[config.mk]
export PLATFORM = asap7
export DESIGN_NAME = button_press_ledr
export DESIGN_NICKNAME = d
export VERILOG_FILES = /design/src/rtl/button_press_ledr.sv
export SDC_FILE = /design/constraint.sdc
export NUM_CORES = 1
export LEC_CHECK = 0
export ABC_CLOCK_PERIOD_IN_PS = 280
export BUFFER_PORTS_ARGS = -buffer_cell BUFx3_ASAP7_75t_R
export CAP_MARGIN = 10
export CORE_MARGIN = 1
export CORE_UTILIZATION = 53
export CORNER = TC
export DETAILED_ROUTE_END_ITERATION = 6
export MAX_ROUTING_LAYER = M5
export PLACE_DENSITY_LB_ADDON = 0.3
export SLEW_MARGIN = 5
export SYNTH_ARGS = -nofsm -noshare
export SYNTH_HDL_FRONTEND = slang
export SYNTH_SLANG_ARGS = --single-unit
[constraint.sdc]
# times in ps, capacitances in fF
create_clock -name clk -period 280 [get_ports clk]
set_clock_uncertainty 15 [all_clocks]
set_input_delay 42 -clock clk [delete_from_list [all_inputs] [get_ports clk]]
set_output_delay 42 -clock clk [all_outputs]
set_load 10 [all_outputs]
[src/rtl/button_press_ledr.sv]
// Debounced push-button to red LED, with press strobe and optional toggle.
// Ports:
//   clk         - rising-edge system clock
//   rst_n       - synchronous active-low reset
//   button      - raw, asynchronous, bouncing push-button level
//   LEDR        - registered LED drive at physical polarity (LED_ACTIVE_LOW)
//   pressed     - registered debounced press state, 1 = pressed
//   press_pulse - one-cycle registered strobe on each accepted press
module button_press_ledr #(
    parameter int DEBOUNCE_CYCLES   = 120000,
    parameter bit BUTTON_ACTIVE_LOW = 1'b0,
    parameter bit LED_ACTIVE_LOW    = 1'b0,
    parameter bit TOGGLE_MODE       = 1'b0
) (
    input  logic clk,
    input  logic rst_n,
    input  logic button,
    output logic LEDR,
    output logic pressed,
    output logic press_pulse
);

    localparam int CW = (DEBOUNCE_CYCLES > 1) ? $clog2(DEBOUNCE_CYCLES) : 1;
    localparam logic [CW-1:0] CNT_MAX = CW'(DEBOUNCE_CYCLES - 1);
    // Raw pin level that means "not pressed"; synchronizer resets here.
    localparam logic RELEASED = BUTTON_ACTIVE_LOW;

    logic          s1;
    logic          s2;
    logic          db;
    logic [CW-1:0] cnt;
    logic          led;

    logic level;
    logic rise;
    logic led_next;

    assign level = s2 ^ BUTTON_ACTIVE_LOW;
    // db has just gone high but pressed has not yet followed.
    assign rise  = db & ~pressed;

    always_comb begin
        led_next = led;
        if (TOGGLE_MODE) begin
            if (rise) begin
                led_next = ~led;
            end
        end else begin
            led_next = db;
        end
    end

    always_ff @(posedge clk) begin
        if (!rst_n) begin
            s1          <= RELEASED;
            s2          <= RELEASED;
            db          <= 1'b0;
            cnt         <= '0;
            pressed     <= 1'b0;
            press_pulse <= 1'b0;
            led         <= 1'b0;
            LEDR        <= LED_ACTIVE_LOW;
        end else begin
            s1 <= button;
            s2 <= s1;
            // Count consecutive disagreeing samples; any agreement restarts.
            if (level != db) begin
                if (cnt == CNT_MAX) begin
                    db  <= level;
                    cnt <= '0;
                end else begin
                    cnt <= cnt + CW'(1);
                end
            end else begin
                cnt <= '0;
            end
            pressed     <= db;
            press_pulse <= rise;
            led         <= led_next;
            LEDR        <= led_next ^ LED_ACTIVE_LOW;
        end
    end

endmodule

After elaboration in Yosys (flattened, before gate mapping)
Index checks and enable logic that the tools add are counted.
{"block": "word_totals", "out_inout_bits": 3, "regBits": 22, "in_bits": 3, "elab_cells": 15}
{"block": "classes", "reduce_logical": 2, "add_sub_neg": 1, "n_bitwise": 4, "n_eq_ne": 2}
{"op": "$add A17 B1 Y17 const B", "n": 1}
{"op": "$eq A17 B17 Y1 const B", "n": 1}
{"op": "$not A1 Y1", "n": 3}
{"op": "$reduce_or A3 Y1", "n": 1}
{"op": "$reduce_and A2 Y1", "n": 1}
{"op": "$and A1 B1 Y1", "n": 1}
{"op": "$ne A1 B1 Y1", "n": 1}

Longest topological paths before layout
Gate-level depths: netlist of the first run.
{"block": "depth", "ltp_word": 3, "mapped_depth": 6, "depth_no_buf": 4}

Worst setup path after synthesis of the first run
No wires, ideal clock.
{"block": "synth_path", "path_type": "register to register", "from": "reg cnt[0]", "to": "reg db", "arrival_ps": 259.4, "required_ps": 259.3, "path_buffers": 2, "setup_slack_ps": -0.1, "path_stages_with_launch": 7, "setup_ps": 5.7, "cell_sequence": "DFFHQNx1 -> OR5x1 -> BUFx6f -> OR2x2 -> OR4x2 -> BUFx6f -> AO21x2"}
{"block": "synth_between", "elab_chain_cells": 2}
{"item": "from (decl)", "line": "31", "rtl": "logic [CW-1:0] cnt;"}
{"item": "from (signal assigned)", "line": "72", "rtl": "cnt <= cnt + CW'(1);"}
{"item": "$eq A17 B17 Y1", "line": "68", "rtl": "if (cnt == CNT_MAX) begin"}
{"item": "$reduce_and A2 Y1 (no line)"}
{"item": "to (signal assigned)", "line": "69", "rtl": "db <= level;"}
{"item": "to (decl)", "line": "30", "rtl": "logic db;"}
Every way passes these cells.
A chain may end at the register's enable or synchronous reset.

Final worst setup path of the first run
{"block": "layout_path", "from": "reg cnt[3]", "to": "reg cnt[12]"}
{"block": "layout_between", "elab_chain_cells": 2, "word_cells_on_any_way": 3, "classes_between": "add/sub: 1; eq/ne: 1; reduce/logical: 1"}
{"item": "branches (longest 2 deep; another with $add A17 B1 Y17)"}
Parallel ways; which one is timed is not known.

==> results_dict.tcl, run 1 <==
set metrics [dict create \
    syn_avg_cell_area_um2 0.133 \
    path_class "reg2reg" \
    cts_root_buffer "BUFx2" \
    globalRouteOverflowTotal 0 \
    cp_max_fo 9 \
    drv_cap 0 \
    fill_cells 145 \
    clk_path_buf_depth 2 \
    clk_pin_slew_worst_paths_ps 39 \
    syn_inst 110 \
    rr_endpoint "cnt[12]$_SDFF_PP0_" \
    wl_m2_um 89 \
    setup_viol 0 \
    ir_worst_vdd_uv 3650 \
    utilization_pct 65.2 \
    routabilityCongestion 0.531 \
    max_freq_mhz 3660 \
    post_cts.repair.setup_buffers 0 \
    drv_slew 0 \
    r2r_slack_ps 7 \
    leakage_nw 17.1 \
    grt_pass1_wl_um 377 \
    die_w_um 7.25 \
    r2r_start "cnt[3]$_SDFF_PP0_" \
    io_pins 6 \
    grt_max_degree 18 \
    clock_sinks 22 \
    crit_end "cnt[12]$_SDFF_PP0_" \
    final.setup.tns_ps 0 \
    final-hold-violation-count 0 \
    wl_m4_um 11 \
    period_needed_ps 273 \
    synth_fp_nets 113 \
    hold_ws_ps 8.30 \
    routed_via_density 5.99 \
    worst_slew_pin_slew_ps 62.8 \
    synth-seq-area-share_pct 43.9 \
    syn_area_um2 14.6 \
    crit_required_ps 302 \
    antennaDiodeCount 0 \
    endpoint_kind "flip-flop" \
    nets 134 \
    cts_made_buffers 3 \
    ff2ff_path_depth 4 \
    ys_warn_count 1 \
    grt_pass1_vias 983 \
    ant_nets 0 \
    ys_types 20 \
    ys_seq_elements 22 \
    slew_headroom_pct 80.4 \
    vias 1006 \
    tritoncts "done" \
    startpoint_type "flip-flop" \
    die_y_um 7.25 \
    core_um2 26.6 \
    p_per_area_nw_per_um2 7970 \
    dp_hpwl_um 170 \
    clk_latency_ps 49 \
    die_area_um2 52.6 \
    wl_m3_um 119 \
    first_pass_iters 2 \
    routedWlPerCell_um 1.35 \
    start_util_pct 54.9 \
    route.detailed.drc 0 \
    drtIter0Drc 22 \
    wl_um 226 \
    startpoint "cnt[3]$_SDFF_PP0_" \
    std_cell_rows 19 \
    hp-class "in2reg" \
    cp.arrival_ps 296 \
    status "finished, final reports clean" \
    htree_levels 1 \
    drive_gt1_share_pct 40.0 \
    min_path_cells 3 \
    port_buffers 5 \
    track_usage_pct 7.34 \
    post-route-period-util_pct 97.6 \
    highest_layer "M5" \
    areaGrowthSynthToFinish_pct 18.7 \
    rsz0062_at_grt "false" \
]
==> synth_stat cells <==
| cell | number | area share (%) |
|---|---|---|
| BUFx2 | 3 | 1.5 |
| DFFHQNx1 | 22 | 44 |
| XOR2x2 | 2 | 2.2 |
| OR5x1 | 1 | 0.80 |
| OAI21x1 | 6 | 4.8 |
| OR2x2 | 4 | 2.4 |
| OR3x1 | 9 | 5.4 |
| AND5x1 | 1 | 0.80 |
| XNOR2x2 | 3 | 3.3 |
| AND3x1 | 9 | 5.4 |
| NAND2x1 | 6 | 3.6 |
| AND4x1 | 3 | 2.1 |
| OR4x1 | 7 | 4.9 |
| OR2x4 | 2 | 1.6 |
| INVx1 | 15 | 4.5 |
| BUFx6f | 2 | 2.0 |
| AND4x2 | 8 | 6.4 |
| AO21x2 | 1 | 0.70 |
| OR4x2 | 1 | 0.80 |
| AND2x2 | 5 | 3.0 |
==> placed cells by master, fill, tap and decap left out, types with 3 or more instances in the layout <==
cell,n
INVx1,15
OR3x1,8
XNOR2x2,3
AND4x1,3
OR2x2,4
AND2x2,5
AND3x1,9
AND4x2,8
NAND2x1,6
OR4x1,8
DFFHQNx1,22
BUFx3,17
OAI21x1,6
BUFx2,6
==> how the worst min path moves through the flow <==
| stage | slack (ps) | start | endpoint |
|---|---|---|---|
| 3_5_place_dp | 42 | pressed$_SDFF_PN0_ | press_pulse$_SDFF_PN0_ |
| 6_report | 8 | rst_n | press_pulse$_SDFF_PN0_ |
| 2_1_floorplan | 30 | rst_n | press_pulse$_SDFF_PN0_ |
| 4_1_cts | 8 | rst_n | press_pulse$_SDFF_PN0_ |
| 5_1_grt | 7 | rst_n | press_pulse$_SDFF_PN0_ |
| 3_3_place_gp | 41 | pressed$_SDFF_PN0_ | press_pulse$_SDFF_PN0_ |
==> worst max-delay path, stage by stage (launching register included) <==
cell	delay, ps
DFFHQNx1	60
OR5x2	73
OR3x2	55
XNOR2x2	34
AND3x1	24
==> state kept, by name (all words and copies together), names as in the netlist <==
| register | cells |
|---|---|
| s1 | 1 |
| db | 1 |
| cnt | 17 |
| level | 1 |
| pressed | 1 |
| press_pulse | 1 |
==> logic make-up after synthesis <==
| logic type | Yosys count | share of synthesized area (%) |
|---|---|---|
| AND/OR/NAND/NOR | 56 | 37.1 |
| buffers and inverters | 20 | 7.98 |
| flip-flops | 22 | 43.9 |
| XOR/XNOR | 5 | 5.49 |
| AO/OA/AOI/OAI | 7 | 5.49 |
==> per-layer routing <==
layer,vias up,GRT usage [%]
M1,421,-
M4,10,1.54
M6,0,-
M7,-,-
M5,0,2.08
M3,40,12.1
M2,535,11.6
==> cell type report <==
class | instances | area, um^2 | area share (%)
Clock buffer | 3 | 0.219 | 1.26
Clock inverter | 1 | 0.0729 | 0.421
Inverter | 15 | 0.656 | 3.78
Multi-Input combinational cell | 69 | 7.16 | 41.3
Sequential cell | 22 | 6.42 | 37.0
Tap cell | 38 | 1.11 | 6.39
Timing Repair Buffer | 20 | 1.71 | 9.84
==> timing repair <==
action	CTS	global route
hold endpoints to repair	4	0
cloned	0	1
pin swaps	1	2
gates resized for setup	1	1
hold buffers	3	0
setup endpoints to repair	11	11
==> through the flow <==
step                      cell area [um^2]  worst slack (ps)  power [mW]  cells
after floorplan                       14.6            -0.106      0.0990    110
after global placement                16.7            0.0460       0.100    160
after detailed placement              16.7             -4.64       0.100    160
after CTS                             17.2             0.476       0.139    167
after global routing                  17.3             0.230       0.141    168
final                                 17.3              6.72       0.138    168
==> power breakdown <==
part / switching, mW / internal (mW) / total, mW
sequential: 0.000242 / 0.0925 / 0.0927
clock: 0.0289 / 0.0126 / 0.0416
combinational: 0.00163 / 0.00221 / 0.00385
total: 0.0308 / 0.107 / 0.138
Note: power is estimated with default switching activity, not from simulation.
==> inputs of run 2 (changes only) <==
--- a/config.mk
+++ b/config.mk
@@ -13,7 +13,7 @@
 export CORNER = TC
 export DETAILED_ROUTE_END_ITERATION = 6
 export MAX_ROUTING_LAYER = M5
-export PLACE_DENSITY_LB_ADDON = 0.3
+export PLACE_DENSITY = 0.85
 export SLEW_MARGIN = 5
 export SYNTH_ARGS = -nofsm -noshare
 export SYNTH_HDL_FRONTEND = slang
==> run 2 against run 1 <==
The flow now finishes with violations (negative setup slack). Setup slack got worse by 7.1 ps. Sequential share of layout area barely moved. Worst hold slack improved by 1.7 ps. Critical path type unchanged. Critical endpoint is now db$_SDFFE_PN0P_. Largest cell class unchanged.
==> results_dict.tcl, run 2 (synthesized netlist as in run 1, its figures left out) <==
set metrics [dict create \
    status "finished, violations left" \
    violations "negative setup slack" \
    largest_register "cnt" \
    drtIter0Drc 16 \
    final-hold-violation-count 0 \
    vias 965 \
    internal-power_uw 112 \
    p_per_area_nw_per_um2 8160 \
    cts_root_buffer "BUFx2" \
    switching_share_pct 20.6 \
    drive_gt1_share_pct 40.0 \
    routabilityCongestion 0.528 \
    nets 134 \
    wl_m4_um 14 \
    worstPathCellList "OR5x1, OR2x2, OR4x2, AO21x2" \
    start_util_pct 54.9 \
    period_needed_ps 280 \
    ff2ff_path_depth 4 \
    rsz0062_at_grt "true" \
    port_buffers 5 \
    leakage_nw 17.3 \
    cp.arrival_ps 313 \
    first_pass_iters 3 \
    worst_slew_pin_slew_ps 65.3 \
    critPathMaxStageDelay_ps 68 \
    routedWlPerCell_um 1.27 \
    drv_cap 0 \
    place_ws_ps 4.37 \
    path_class "reg2reg" \
    largest_register_ffs 17 \
    multi_input_comb_area_um2 7.04 \
    hp-class "in2reg" \
    cts_made_buffers 3 \
    cp_max_fo 15 \
    seqPwrFrac_pct 65.6 \
    hold_start "rst_n" \
    wl_m3_um 109 \
    clk_latency_ps 47 \
    tritoncts "done" \
    crit_slowest_cell "OR5x1" \
    io_pins 6 \
    dp_hpwl_um 163 \
    grt_pass1_wl_um 379 \
    areaGrowthSynthToFinish_pct 18.8 \
    clock_sinks 22 \
    htree_levels 1 \
    switchingPower_uw 29.2 \
    ant_nets 0 \
    grt_max_degree 18 \
    fill_cells 124 \
    final_cell_mix "22 x DFFHQNx1, 18 x BUFx3, 15 x INVx1, 9 x AND3x1" \
    route.detailed.drc 0 \
    setup_viol 1 \
    drv_slew 0 \
    whs_endpoint "press_pulse$_SDFF_PN0_" \
    clk_pin_slew_worst_paths_ps 37 \
    max_freq_mhz 3570 \
    clk_path_buf_depth 2 \
    post-route-period-util_pct 100 \
    core_um2 26.6 \
    final_common_cell "DFFHQNx1" \
    wl_m2_um 86 \
    ir_worst_vdd_uv 4640 \
    startpoint_type "flip-flop" \
    seqCellArea_um2 6.42 \
    hold_ws_ps 10.0 \
    min_path_cells 3 \
    die_y_um 7.25 \
    slew_headroom_pct 79.6 \
    endpoint_kind "flip-flop" \
    die_w_um 7.25 \
    routed_via_density 5.74 \
    p_comb_share_pct 2.8 \
    antennaDiodeCount 0 \
    die_area_um2 52.6 \
    track_usage_pct 7.21 \
    p_clk_share_pct 31.7 \
    crit_required_ps 312 \
    globalRouteOverflowTotal 0 \
    r2r_slack_ps -0.4 \
    rr_endpoint "db$_SDFFE_PN0P_" \
    grt_pass1_vias 936 \
    wl_um 214 \
    r2r_start "cnt[4]$_SDFF_PP0_" \
    layout_setup_ws_ps -0.358 \
    std_cell_rows 19 \
]
## run 2: cell count changes in the layout (fill, tap and decap cells not counted)
cell    before  now
OR5x1        0    1
INVx3        1    0
BUFx3       17   18
OR5x2        1    0
BUFx4f       0    1
OR4x1        8    7
## run 2: what timing repair did
| item | CTS | global route |
|---|---|---|
| hold buffers | 3 | 0 |
| setup buffers | 0 | 0 |
| endpoints found under the hold margin | 4 | 0 |
| resized for setup | 0 | 1 |
| setup endpoints to repair | 0 | 4 |
## run 2: critical path, delay by kind of cell, from the launching register on
kind	cells	cell delay (ps)
and+or+nand+nor	3	169
DFF	1	59
AOI/OAI and AO/OA	1	36
## run 2: area by class of cell
type / count / share of cell area (%)
Clock buffer: 4 / 1.93
Inverter: 15 / 3.78
Multi-Input combinational cell: 68 / 40.6
Sequential cell: 22 / 37.0
Tap cell: 38 / 6.39
Timing Repair Buffer: 21 / 10.3
## run 2: power by group through the flow
stage	registers (mW)	logic (mW)	clock network, mW
2_1_floorplan	0.0971	0.00183	0
3_3_place_gp	0.0970	0.00307	0
3_5_place_dp	0.0971	0.00312	0
4_1_cts	0.0928	0.00381	0.0457
5_1_grt	0.0928	0.00405	0.0476
6_report	0.0928	0.00389	0.0449
## run 2: metrics by stage
step / std cells / setup TNS, ps / power, mW / area (um^2) / util (%)
floorplan: 110 / -0.106 / 0.0990 / 14.6 / -
finish: 168 / -0.358 / 0.142 / 17.4 / 65.2
CTS: 168 / 0 / 0.142 / 17.3 / 65.2
global route: 168 / -3.97 / 0.144 / 17.4 / 65.2
detailed placement: 161 / 0 / 0.100 / 16.8 / 63.1
global placement: 161 / 0 / 0.100 / 16.8 / 63.1
## run 2: how the worst max path moves through the flow
stage	end	start	slack (ps)
after floorplan	db$_SDFFE_PN0P_	cnt[0]$_SDFF_PP0_	-0.1
after global placement	db$_SDFFE_PN0P_	cnt[4]$_SDFF_PP0_	6
after detailed placement	db$_SDFFE_PN0P_	cnt[4]$_SDFF_PP0_	4
after CTS	db$_SDFFE_PN0P_	cnt[4]$_SDFF_PP0_	0.1
after global routing	db$_SDFFE_PN0P_	cnt[4]$_SDFF_PP0_	-4
final	db$_SDFFE_PN0P_	cnt[4]$_SDFF_PP0_	-0.4
## run 2: metal layers
layer | vias to the layer above | part of all wire [%] | GRT usage (%)
M1 | 418 | - | -
M3 | 30 | 51 | 11.1
M4 | 8 | 6.5 | 1.54
M7 | - | 0 | -
M6 | 0 | 0 | -
M2 | 509 | 40 | 12.7
M5 | 0 | 1.9 | 1.58
==> inputs of run 3 (changes only) <==
--- a/config.mk
+++ b/config.mk
@@ -5,15 +5,17 @@
 export SDC_FILE = /design/constraint.sdc
 export NUM_CORES = 1
 export LEC_CHECK = 0
+export ABC_AREA = 1
 export ABC_CLOCK_PERIOD_IN_PS = 280
 export BUFFER_PORTS_ARGS = -buffer_cell BUFx3_ASAP7_75t_R
 export CAP_MARGIN = 10
 export CORE_MARGIN = 1
-export CORE_UTILIZATION = 53
+export CORE_UTILIZATION = 56
 export CORNER = TC
+export CTS_BUF_LIST = BUFx8_ASAP7_75t_R
 export DETAILED_ROUTE_END_ITERATION = 6
 export MAX_ROUTING_LAYER = M5
-export PLACE_DENSITY = 0.85
+export PLACE_DENSITY = 0.88
 export SLEW_MARGIN = 5
 export SYNTH_ARGS = -nofsm -noshare
 export SYNTH_HDL_FRONTEND = slang
==> run 3 against run 2 <==
Register-to-register slack better by 21 ps. Clock power up 73%. Clock-buffer cell count stayed put. The flow now finishes without violations.
==> results_dict.tcl, run 3 <==
set metrics [dict create \
    syn_inst 133 \
    final_cell_mix "26 x NOR2x1, 22 x DFFHQNx1, 18 x NAND2x1, 14 x NOR2x2, 9 x INVx1" \
    ant_nets 0 \
    p_comb_share_pct 2.5 \
    clk_path_buf_depth 2 \
    status "finished, final reports clean" \
    clk_pin_slew_worst_paths_ps 16 \
    internal-power_uw 144 \
    period_needed_ps 260 \
    grt_pass1_vias 998 \
    routed_via_density 5.18 \
    die_w_um 7.79 \
    clk_latency_ps 45 \
    worstPathCellList "INVx1, NOR3x1, NAND2x2, NOR2x2, NAND2x2, NAND2x2, BUFx6f, NOR2x2" \
    cp_max_fo 16 \
    die_area_um2 60.7 \
    leakage_nw 17.5 \
    cts_made_buffers 3 \
    port_buffers 5 \
    drv_cap 0 \
    route.detailed.drc 0 \
    ys_warn_count 1 \
    synthFlopType "DFFHQNx1" \
    drtIter0Drc 1 \
    hp-class "in2reg" \
    slew_headroom_pct 79.3 \
    core_um2 32.5 \
    largest_register "cnt" \
    synth.area.top_cells "DFFHQNx1 34%, NOR2x1 12%, NOR2x2 11%" \
    startpoint_type "flip-flop" \
    ys_types 20 \
    antennaDiodeCount 0 \
    routabilityCongestion 0.514 \
    areaGrowthSynthToFinish_pct 12.0 \
    die_y_um 7.79 \
    synth_most_common_cell "NOR2x1" \
    drv_slew 0 \
    crit_required_ps 298 \
    io_pins 6 \
    cpMostUsedCell "NAND2x2" \
    crit_buf_inv 2 \
    nets 147 \
    syn_area_um2 18.8 \
    wl_um 223 \
    p_per_area_nw_per_um2 8390 \
    first_pass_iters 3 \
    std_cell_rows 21 \
    post-route-period-util_pct 92.7 \
    htree_levels 1 \
    ir_worst_vdd_uv 7540 \
    cp.arrival_ps 277 \
    p_clk_share_pct 44.2 \
    switching_share_pct 18.3 \
    start_util_pct 57.8 \
    globalRouteOverflowTotal 0 \
    worst_slew_pin_slew_ps 66.2 \
    synth_fp_nets 136 \
    endpoint_kind "flip-flop" \
    rsz0062_at_grt "false" \
    synth_commonest_cells "26 x NOR2x1, 22 x DFFHQNx1, 18 x NAND2x1" \
    grt_max_degree 17 \
    switchingPower_uw 32.2 \
    drive_gt1_share_pct 40.6 \
    ys_seq_elements 22 \
    syn_avg_cell_area_um2 0.141 \
    vias 958 \
    synth_top_area_cell "DFFHQNx1" \
    final-hold-violation-count 0 \
    setup_viol 0 \
    final_common_cell "NOR2x1" \
    final.setup.tns_ps 0 \
    async_flop_share_pct 0 \
    clock_sinks 22 \
    critPathMaxStageDelay_ps 65 \
    crit_slowest_cell "DFFHQNx1" \
    routedWlPerCell_um 1.21 \
    path_class "reg2reg" \
    cp_top_family "simple AND/OR/NAND/NOR gates" \
    largest_register_ffs 17 \
    power_uw 176 \
    max_freq_mhz 3850 \
    synth-seq-area-share_pct 34.2 \
    grt_pass1_wl_um 404 \
    seqPwrFrac_pct 53.4 \
    dp_hpwl_um 182 \
    synth_top_area_share_pct 34.2 \
    tritoncts "done" \
    track_usage_pct 6.90 \
    cts_root_buffer "BUFx8" \
]
[run 3: changes by cell type in the layout (fill, tap and decap cells not counted), moves of 4 or more]
cell | previous run | this run
INVx1 | 15 | 9
AND3x1 | 9 | 2
NOR2x1 | 0 | 26
BUFx3 | 18 | 8
AND4x2 | 8 | 0
NAND2x1 | 6 | 18
BUFx2 | 6 | 1
BUFx8 | 0 | 4
XNOR2x2 | 3 | 8
OR4x1 | 7 | 0
NAND2x2 | 0 | 7
NOR2x2 | 0 | 14
OR3x1 | 8 | 0
[run 3: path summary, 6_finish.rpt]
kind / start / to / slack [ps] / depth (start not counted)
hold / removal: rst_n / db$_SDFFE_PN0P_ / 1 / 3
hold reg to reg: s1$_SDFF_PN0_ / level$_SDFF_PN0_ / 34 / 1
setup reg to reg: cnt[6]$_SDFF_PP0_ / cnt[13]$_SDFF_PP0_ / 20 / 8
setup / recovery: cnt[6]$_SDFF_PP0_ / cnt[13]$_SDFF_PP0_ / 20 / 8
[run 3: power groups by stage]
stage | Sequential [mW] | Clock (mW) | Combinational [mW]
after floorplan | 0.0971 | 0 | 0.00333
after global placement | 0.0972 | 0 | 0.00412
after detailed placement | 0.0972 | 0 | 0.00419
after CTS | 0.0941 | 0.0785 | 0.00445
after global routing | 0.0939 | 0.0810 | 0.00457
final | 0.0941 | 0.0778 | 0.00439
[run 3: metrics by stage]
| stage | utilization (%) | setup slack (ps) | cells | cell area, um^2 | hold slack, ps |
|---|---|---|---|---|---|
| 2_1_floorplan | - | 24.3 | 133 | 18.8 | 27.9 |
| 3_3_place_gp | 62.4 | 23.0 | 180 | 20.2 | 33.6 |
| 3_5_place_dp | 62.4 | 16.6 | 180 | 20.2 | 34.5 |
| 4_1_cts | 64.7 | 20.2 | 185 | 21.0 | 1.72 |
| 5_1_grt | 64.7 | 11.8 | 185 | 21.0 | 3.07 |
| 6_report | 64.7 | 20.5 | 185 | 21.0 | 0.961 |
[run 3: layout make-up]
class,count,area (um^2)
inverters,10,0.496
repair buffers,10,0.919
clock buffers,4,0.700
well taps,42,1.22
flip-flops and latches,22,6.42
fillers,164,11.4
multi-input cells,97,11.3
[run 3: timing repair]
item / in CTS / in global routing
hold endpoints to repair: 1 / 0
resized for setup: 0 / 0
setup buffers: 0 / 0
hold buffers: 1 / 0
[run 3: cell families (layout without fill, tap and decap cells)]
family	Yosys count	in the layout	synth area share (%)
buffers and inverters	14	24	5.83
flip-flops	22	22	34.2
XOR/XNOR	13	13	11.1
AO/OA/AOI/OAI	7	7	4.20
AND/OR/NAND/NOR	77	77	44.7
[run 3: worst reg2reg max path, delay by kind of cell (launching register included)]
kind          cells  stage delay (ps)
simple gates      6              109
flops             1               65
buf+inv           2               59
[run 3: routing by layer]
metal / GRT usage [%] / vias up / wire, um
M6: - / 0 / 0
M1: - / 416 / -
M5: 1.82 / 0 / 8
M7: - / - / 0
M3: 11.0 / 19 / 115
M2: 11.5 / 514 / 91
M4: 1.33 / 9 / 7
